File: src/rtl/div_pkg.sv
// Shared types and constants for the iterative RV32M divider.
package div_pkg;

  localparam int unsigned DIV_W     = 32;
  localparam int unsigned DIV_ITERS = 32;
  localparam int unsigned CNT_W     = $clog2(DIV_ITERS);

  localparam logic [DIV_W-1:0] DIV_ALL_ONES = 32'hFFFF_FFFF;
  localparam logic [DIV_W-1:0] DIV_MIN_INT  = 32'h8000_0000;

  // Encodings match funct3[1:0]
  typedef enum logic [1:0] {
    DIV_OP_DIV  = 2'b00,
    DIV_OP_DIVU = 2'b01,
    DIV_OP_REM  = 2'b10,
    DIV_OP_REMU = 2'b11
  } div_op_e;

  typedef enum logic [2:0] {
    ST_IDLE = 3'd0,
    ST_PREP = 3'd1,
    ST_ITER = 3'd2,
    ST_FIX  = 3'd3,
    ST_DONE = 3'd4
  } div_state_e;

  function automatic logic op_is_signed(input logic [1:0] op);
    return (op == DIV_OP_DIV) || (op == DIV_OP_REM);
  endfunction

  function automatic logic op_is_rem(input logic [1:0] op);
    return (op == DIV_OP_REM) || (op == DIV_OP_REMU);
  endfunction

endpackage

File: src/rtl/div_sign_unit.sv
// Conditional two's-complement negate: abs in PREP, sign restore in FIX.
module div_sign_unit
  import div_pkg::*;
(
  input  logic             neg,
  input  logic [DIV_W-1:0] a,
  output logic [DIV_W-1:0] y
);

  assign y = neg ? (~a + DIV_W'(1)) : a;

endmodule

File: src/rtl/dsp_add32.sv
// 32-bit DSP adder used for the divider's trial subtraction.
module dsp_add32 (
  input  logic [31:0] a,
  input  logic [31:0] b,
  output logic [31:0] sum
);

  assign sum = a + b;

endmodule

File: src/rtl/div_iter.sv
// Iterative restoring divider for DIV/DIVU/REM/REMU, one quotient bit per cycle.
// Optional DIV_FAST_SPECIAL_EN: divide-by-zero and signed overflow skip the iterations.
module div_iter
  import div_pkg::*;
(
  input  logic             clk,
  input  logic             rst_n,
  input  logic             flush,
  input  logic             in_valid,
  output logic             in_ready,
  input  logic [1:0]       op,
  input  logic [DIV_W-1:0] dividend,
  input  logic [DIV_W-1:0] divisor,
  output logic             out_valid,
  input  logic             out_ready,
  output logic [DIV_W-1:0] result,
  output logic             busy
);

  div_state_e       state;
  logic [1:0]       op_r;
  logic [DIV_W-1:0] dvd_r;
  logic [DIV_W-1:0] dvs_r;
  logic [DIV_W-1:0] abs_d;
  logic [DIV_W-1:0] neg_d;
  logic [DIV_W-1:0] rem;
  logic [DIV_W-1:0] quo;
  logic [CNT_W-1:0] cnt;
  logic             sign_q;
  logic             sign_r;

  logic [DIV_W-1:0] sh;
  logic [DIV_W-1:0] sum;
  logic             ge;
  logic             is_signed;
  logic             dvs_zero;
  logic             sa_neg;
  logic             sb_neg;
  logic [DIV_W-1:0] sa_in;
  logic [DIV_W-1:0] sb_in;
  logic [DIV_W-1:0] sa_out;
  logic [DIV_W-1:0] sb_out;

  assign is_signed = op_is_signed(op_r);
  assign dvs_zero  = (dvs_r == '0);

`ifdef DIV_FAST_SPECIAL_EN
  logic ovf;
  assign ovf = is_signed && (dvd_r == DIV_MIN_INT) && (dvs_r == DIV_ALL_ONES);
`endif

  // Trial subtraction: shifted partial remainder plus -|divisor|
  assign sh = {rem[DIV_W-2:0], quo[DIV_W-1]};
  assign ge = (sh >= abs_d);

  dsp_add32 u_add (
    .a   (sh),
    .b   (neg_d),
    .sum (sum)
  );

  // Sign units take operands in PREP and quotient/remainder in FIX
  always_comb begin
    sa_in  = dvd_r;
    sa_neg = is_signed & dvd_r[DIV_W-1];
    sb_in  = dvs_r;
    sb_neg = is_signed & dvs_r[DIV_W-1];
    if (state == ST_FIX) begin
      sa_in  = quo;
      sa_neg = sign_q;
      sb_in  = rem;
      sb_neg = sign_r;
    end
  end

  div_sign_unit u_sign_a (
    .neg (sa_neg),
    .a   (sa_in),
    .y   (sa_out)
  );

  div_sign_unit u_sign_b (
    .neg (sb_neg),
    .a   (sb_in),
    .y   (sb_out)
  );

  always_ff @(posedge clk or negedge rst_n) begin
    if (!rst_n) begin
      state     <= ST_IDLE;
      in_ready  <= 1'b1;
      out_valid <= 1'b0;
      busy      <= 1'b0;
      result    <= '0;
      op_r      <= '0;
      dvd_r     <= '0;
      dvs_r     <= '0;
      abs_d     <= '0;
      neg_d     <= '0;
      rem       <= '0;
      quo       <= '0;
      cnt       <= '0;
      sign_q    <= 1'b0;
      sign_r    <= 1'b0;
    end else if (flush) begin
      state     <= ST_IDLE;
      in_ready  <= 1'b1;
      out_valid <= 1'b0;
      busy      <= 1'b0;
    end else begin
      case (state)
        ST_IDLE: begin
          if (in_valid && in_ready) begin
            op_r     <= op;
            dvd_r    <= dividend;
            dvs_r    <= divisor;
            in_ready <= 1'b0;
            busy     <= 1'b1;
            state    <= ST_PREP;
          end
        end

        ST_PREP: begin
          abs_d  <= sb_out;
          neg_d  <= ~sb_out + DIV_W'(1);
          rem    <= '0;
          quo    <= sa_out;
          // Divide-by-zero keeps an all-ones quotient regardless of dividend sign
          sign_q <= is_signed & (dvd_r[DIV_W-1] ^ dvs_r[DIV_W-1]) & ~dvs_zero;
          sign_r <= is_signed & dvd_r[DIV_W-1];
          cnt    <= CNT_W'(DIV_ITERS - 1);
          state  <= ST_ITER;
`ifdef DIV_FAST_SPECIAL_EN
          if (dvs_zero || ovf) begin
            quo    <= dvs_zero ? DIV_ALL_ONES : DIV_MIN_INT;
            rem    <= dvs_zero ? dvd_r : '0;
            sign_q <= 1'b0;
            sign_r <= 1'b0;
            state  <= ST_FIX;
          end
`endif
        end

        ST_ITER: begin
          rem <= ge ? sum : sh;
          quo <= {quo[DIV_W-2:0], ge};
          cnt <= cnt - CNT_W'(1);
          if (cnt == '0) begin
            state <= ST_FIX;
          end
        end

        ST_FIX: begin
          result    <= op_is_rem(op_r) ? sb_out : sa_out;
          out_valid <= 1'b1;
          state     <= ST_DONE;
        end

        ST_DONE: begin
          if (out_ready) begin
            out_valid <= 1'b0;
            in_ready  <= 1'b1;
            busy      <= 1'b0;
            state     <= ST_IDLE;
          end
        end

        default: begin
          state     <= ST_IDLE;
          in_ready  <= 1'b1;
          out_valid <= 1'b0;
          busy      <= 1'b0;
        end
      endcase
    end
  end

endmodule

File: config.mk
export PLATFORM = ihp-sg13g2
export DESIGN_NAME = div_iter
export DESIGN_NICKNAME = d
export VERILOG_FILES = /design/src/rtl/div_pkg.sv /design/src/rtl/div_sign_unit.sv /design/src/rtl/dsp_add32.sv /design/src/rtl/div_iter.sv
export SDC_FILE = /design/constraint.sdc
export NUM_CORES = 1
export LEC_CHECK = 0
export BUFFER_PORTS_ARGS = -buffer_cell sg13g2_buf_4
export CAP_MARGIN = 15
export CORE_MARGIN = 25
export CORE_UTILIZATION = 40
export DETAILED_ROUTE_END_ITERATION = 10
export PLACE_DENSITY = 0.62
export SYNTH_ARGS = -nofsm -noshare
export SYNTH_HDL_FRONTEND = slang
export SYNTH_HIERARCHICAL = 1
export SYNTH_SLANG_ARGS = --single-unit
File: constraint.sdc
create_clock -name clk -period 3.42 [get_ports clk]
set_input_delay 0.342 -clock clk [delete_from_list [all_inputs] [get_ports clk]]
set_output_delay 0.342 -clock clk [all_outputs]
set_load 0.01 [all_outputs]
==> flow_summary.toml, run 1 <==
[placement]
hpwlAfterDp_um = 46800
dpl_cell_area_sq_um = 29100
routabilityCongestion = 0.504
portBuffers = 105

[worst_setup_path]
crit_start = "state[1]"
critPathCaptureType = "flop"
worstPathCellList = "nor2b_2, nand2_1, buf_8, buf_2, mux2_1, or4_1, buf_1, or3_1, or3_2, o21ai_1, xnor2_1, or2_1, nor4_1, buf_2, nand3_1, nor3_1, nand2b_1, nor2_1, xor2_1, o21ai_1"
r2r-end = "neg_d[22]"
path_class = "reg2reg"
r2r_slack_ps = 260
cp_max_fo = 8
critical_path_required_ps = 3590
cpMaxStageDelayCell = "or4_1"
crit_family = "simple AND/OR/NAND/NOR gates"
worstPathArrival_ps = 3330
slowest_delay_ps = 270
r2r-start = "state[1]"
cp_num_cells = 20
endpoint = "neg_d[22]"
reg2regPathDepth = 20
critPathBufInv = 4
cp-start-kind = "flop"

[sta]
tightestPinTransition_ps = 663
timing.final.crit_share_pct = 92.5
hold_violations = 0
slew-limit-headroom_pct = 73.6
skew_ps = 9.69
fin_crit_ps = 3160
timing.hold.ws_ps = 205
drv_fanout = 0
fmax_mhz = 316
setup_violations = 0
slew_viol_final = 0

[power_and_ir_drop]
peakVddDrop_v = 0.00708
p_seq_share_pct = 44.7
report.power.total_mw = 13.7
p_leak_nw = 2420
powerDensity_nw_per_um2 = 446
p_int_mw = 9.37
clkPwrFrac_pct = 17.4
switching_share_pct = 31.8
p_switching_mw = 4.37
combPwrFrac_pct = 37.9

[floorplanning]
num_tap_cells = 0
row_count = 68
core_region_area_sq_um = 66400
io_pins = 106
die_h_um = 309
die-area_sq_um = 95500
die_x_um = 309
start_util_pct = 40.4

[detailed_routing]
wirelength_um = 57900
vias = 12547
routedWlPerCell_um = 29.9
viasPerCell = 6.49
drt-initial-drc-count = 692
drtPass1Iterations = 5
drt_drc_violations_left = 0
wl_metal2_um = 29900
wl_metal4_um = 2450
metal3RoutedLength_um = 25500
ant_nets = 0

[synthesis]
syn_area_sq_um = 26800
avgSynthCellArea_sq_um = 16.0
ys_seq_area_share_pct = 43.5
synth.distinct_cells = 37
synth_seq_cells = 238
ys_warn_count = 6
postSynthNetCount = 1751
netlist_top_cells_area = "dfrbpq_1, mux2_1, xnor2_1, o21ai_1, nand2_1"
yosysTopAreaCell = "dfrbpq_1"
netlist_instances = 1680
synth.top_cell.area_share_pct = 43.5

[clock_tree]
cts_made_buffers = 39
cts_tree = "done"
cts-root-buf = "buf_8"
cts.sinks = 238
path_clk_slew_ps = 20
cts_buffer_depth = 3
htreeDepth = 3
insertion_delay_ps = 300
ctsHoldBuffers = 0

[min_path]
worstHoldStart = "flush"
hp-class = "in2reg"

[grt]
gr-usage-all-layers_pct = 7.88
grt_overflow_total = 0
antenna_found_initial = 0
grt_pass1_vias = 12624
grt_max_degree = 9
grt_pass1_wl_um = 88600

[layout]
drive_gt1_share_pct = 9.41
diodes = 0
layout_commonest_cell = "dfrbpq_1"
layout.nets = 2004
final_cell_mix = "dfrbpq_1, buf_1, nand2_1"
stdcell_area_sq_um = 30800
synthToLayoutAreaGrowth_pct = 15.0
post-route-util_pct = 46.5

[job]
maxCapViolations = 0

[run_status]
status = "finished, final reports clean"
-- worst min-delay path by stage --
stage | endpoint | slack (ps) | depth (start not counted)
after floorplan | cnt[4] | 260 | 1
after global placement | cnt[4] | 270 | 1
after detailed placement | cnt[4] | 280 | 1
after CTS | out_valid | 170 | 2
after global routing | state[2] | 170 | 2
final | state[2] | 210 | 2
-- power by group through the flow --
stage	Combinational [mW]	Clock [mW]	Sequential, mW
6_report	5.21	2.39	6.14
5_1_grt	5.76	2.50	6.28
4_1_cts	5.22	2.40	6.16
3_5_place_dp	5.19	0	6.19
3_3_place_gp	5.09	0	6.18
2_1_floorplan	3.68	0	5.91
-- cells in the mapped netlist --
library cell / number
o21ai_1: 176
or2_1: 27
buf_1: 101
buf_8: 1
nand3b_1: 6
or4_2: 2
or4_1: 7
nand2_1: 191
nor3_2: 5
xnor2_1: 116
xor2_1: 42
and4_1: 1
nand2b_2: 1
nand4_1: 42
or2_2: 1
a21o_1: 44
nand3_1: 43
inv_1: 46
buf_4: 1
a21oi_1: 127
nor2_1: 86
nor2b_1: 60
and2_1: 41
or3_1: 12
and3_1: 3
mux2_1: 158
dfrbpq_1: 238
nor3_1: 22
a22oi_1: 11
nand2b_1: 27
nor2b_2: 1
nand2_2: 1
buf_2: 2
or3_2: 2
nor4_1: 19
a221oi_1: 11
nor4_2: 6
-- what timing repair did --
item	4_1_cts	5_1_grt
setup buffers	0	6
setup endpoints to repair	0	6
endpoints found under the hold margin	0	0
gates resized for setup	0	3
-- final cells by class --
class | instances | area (sq um)
clock buffer | 41 | 1660
clock inverter | 1 | 7.26
fill | 3864 | 35500
inverter | 46 | 250
multi-input combinational | 1291 | 14100
sequential | 238 | 11700
timing repair buffer | 317 | 3130
-- per-stage QoR --
step / setup WS, ps / setup TNS, ps / cells
2_1_floorplan: 310 / 0 / 1680
3_3_place_gp: 226 / 0 / 1886
3_5_place_dp: 124 / 0 / 1886
4_1_cts: 105 / 0 / 1928
5_1_grt: -1.80 / -1.80 / 1934
6_report: 257 / 0 / 1934
-- registers in the layout, indices dropped and copies added (netlist names), 2 cells and up --
name	count
abs_d	32
cnt	5
dvd_r	32
dvs_r	32
neg_d	31
op_r	2
quo	32
rem	32
result	32
state	3
-- routing by layer --
metal | up-vias | GRT usage [%] | share of wire [%]
Metal2 | 5710 | 19.2 | 52
Metal5 | - | 0 | 0
Metal4 | 0 | 0.509 | 4.2
Metal3 | 325 | 12.5 | 44
Metal1 | 6512 | - | -
-- cell families after synthesis --
logic type / synth area share (%)
flops: 43.5
buf+inv: 3.88
compound gates: 13.4
xor+xnor: 8.55
mux: 10.7
simple gates: 20.0
-- worst reg2reg max path: stages (launching register included) --
cell and delay (ps):
dfrbpq_1 200, nor2b_2 140, nand2_1 100, buf_8 120
buf_2 120, mux2_1 160, or4_1 270, buf_1 110
or3_1 170, or3_2 180, o21ai_1 110, xnor2_1 100
or2_1 130, nor4_1 210, buf_2 150, nand3_1 170
nor3_1 210, nand2b_1 130, nor2_1 90, xor2_1 120
o21ai_1 60
(Power assumes the default switching activity.)
==> run 2: changes to the inputs <==
Settings changed: CORE_UTILIZATION 40 to 61, PLACE_DENSITY 0.62 to 0.87.
==> run 2 against run 1 <==
Against the previous run: fmax is 3.7% lower; sequential power is essentially flat; setup slack worse by 120 ps; non-clock buffer count is 5 lower; utilization up 24 points; first-iteration DRC count up 77%; final cell count down 0.26%; clock skew about the same; sequential cell count did not move; highest routed layer is now Metal5; combinational power rose by 1%; largest power group unchanged; critical endpoint is now neg_d[28].
==> flow_summary.toml, run 2 (synthesis gave the netlist of run 1 again) <==
[power_and_ir_drop]
peakVddDrop_v = 0.00541
p_leak_nw = 1040
p_int_mw = 9.35
clkPwrFrac_pct = 17.2
p_switching_mw = 4.46
p_seq_share_pct = 44.7
report.power.total_mw = 13.8
powerDensity_nw_per_um2 = 449
combPwrFrac_pct = 38.2
switching_share_pct = 32.3

[clock_tree]
cts_buffer_depth = 3
path_clk_slew_ps = 30
ctsHoldBuffers = 0
insertion_delay_ps = 300
cts_made_buffers = 39
cts.sinks = 238
cts_tree = "done"
cts-root-buf = "buf_8"
htreeDepth = 3

[detailed_routing]
ant_nets = 0
drt-initial-drc-count = 1226
drt_drc_violations_left = 0
drtPass1Iterations = 5
viasPerCell = 6.90
routedWlPerCell_um = 29.8
vias = 13306
wirelength_um = 57400

[run_status]
status = "finished, final reports clean"

[layout]
final_cell_mix = "dfrbpq_1, buf_1, nand2_1"
layout.nets = 1999
stdcell_area_sq_um = 30800
diodes = 0
synthToLayoutAreaGrowth_pct = 14.8
layout_commonest_cell = "dfrbpq_1"
fill_cells = 1823
drive_gt1_share_pct = 9.18

[grt]
grt_pass1_wl_um = 89000
grt_pass1_vias = 12557
gr-usage-all-layers_pct = 10.9
antenna_found_initial = 0
grt_max_degree = 9
grt_overflow_total = 0

[worst_setup_path]
worstPathCellList = "nor2b_1, nand2_2, buf_8, nand2_1, o21ai_1, or4_1, nor4_1, buf_1, nand2_1, o21ai_1, xnor2_1, or4_1, nor4_1, nand3_1, nor4_2, nor2b_2, nand2b_2, xnor2_1, o21ai_1"
slowest_delay_ps = 300
cp_common_cell = "o21ai_1"
critPathCaptureType = "flop"
cpMaxStageDelayCell = "or4_1"
crit_family = "simple AND/OR/NAND/NOR gates"
worstPathArrival_ps = 3450
cp-start-kind = "flop"
path_class = "reg2reg"
cp_max_fo = 8
critPathBufInv = 2
critical_path_required_ps = 3580

[sta]
hold_violations = 0
slew_viol_final = 0
rsz0062_at_grt = "true"
setup_violations = 0
fmax_mhz = 304
drv_fanout = 0
slew-limit-headroom_pct = 62.9
setup_slack_ps = 136
timing.hold.ws_ps = 204
tightestPinTransition_ps = 929
timing.final.crit_share_pct = 96.0
fin_crit_ps = 3280
skew_ps = 9.73

[floorplanning]
io_pins = 106
start_util_pct = 61.8
core_region_area_sq_um = 43400
die_x_um = 260
die-area_sq_um = 67400
die_h_um = 260
row_count = 55
num_tap_cells = 0

[placement]
place_ws_ps = 45.5
routabilityCongestion = 0.503
portBuffers = 105
hpwlAfterDp_um = 45300
dpl_cell_area_sq_um = 29100

[job]
maxCapViolations = 0

[min_path]
hp-class = "in2reg"
==> run 2: cell types whose count changed in the layout (fill, tap and decap cells not counted), sizes merged <==
cell,change
buf,-5
==> run 2: worst register-to-register path: stages, from the launching register on <==
cell      delay (ps)
dfrbpq_1         220
nor2b_1          190
nand2_2          220
buf_8            150
nand2_1           50
o21ai_1          100
or4_1            300
nor4_1           180
buf_1            140
nand2_1          110
o21ai_1          140
xnor2_1          110
or4_1            220
nor4_1           110
nand3_1          200
nor4_2           260
nor2b_2          210
nand2b_2          60
xnor2_1          100
o21ai_1           90
==> run 2: power by group through the flow <==
stage | logic (mW) | clock network, mW | registers [mW]
3_3_place_gp | 4.91 | 0 | 6.14
2_1_floorplan | 3.68 | 0 | 5.91
3_5_place_dp | 5.14 | 0 | 6.18
5_1_grt | 5.74 | 2.48 | 6.28
4_1_cts | 5.20 | 2.37 | 6.17
6_report | 5.27 | 2.37 | 6.17
==> run 2: area by class of cell <==
cell class	instances	area [sq um]	area share, %
timing repair buffer	312	3070	9.97
clock inverter	1	7.26	0.0236
inverter	46	250	0.813
clock buffer	41	1660	5.40
sequential	238	11700	37.9
multi-input combinational	1291	14100	45.9
==> run 2: path summary, 6_finish.rpt <==
kind,from,cells after the start,end,slack (ps)
setup / recovery,state[1],19,neg_d[28],140
hold reg to reg,quo[7],2,quo[7],300
max in group asynchronous,rst_n,5,dvd_r[7],2140
min in group asynchronous,rst_n,1,quo[22],280
setup reg to reg,state[1],19,neg_d[28],140
hold / removal,flush,2,out_valid,200
==> run 2: metrics by stage <==
step                TNS, ps  utilization [%]  instances
finish                    0             70.9       1929
global route          -14.2             70.9       1929
CTS                       0             70.8       1927
global placement          0             67.0       1885
detailed placement        0             67.0       1885
floorplan                 0                -       1680
==> run 2: metal layers <==
layer   global-route usage [%]  wire [um]  share of wire (%)  up-vias
Metal1                       -          -                  -     6501
Metal2                    29.0      29800                 52     6130
Metal3                    15.7      23500                 41      665
Metal4                   0.468       4100                7.1       10
Metal5                       0         68               0.12        -
==> run 2: timing repair <==
item | 4_1_cts | 5_1_grt
setup endpoints to repair | 0 | 38
setup buffers | 0 | 2
gates resized for setup | 0 | 2
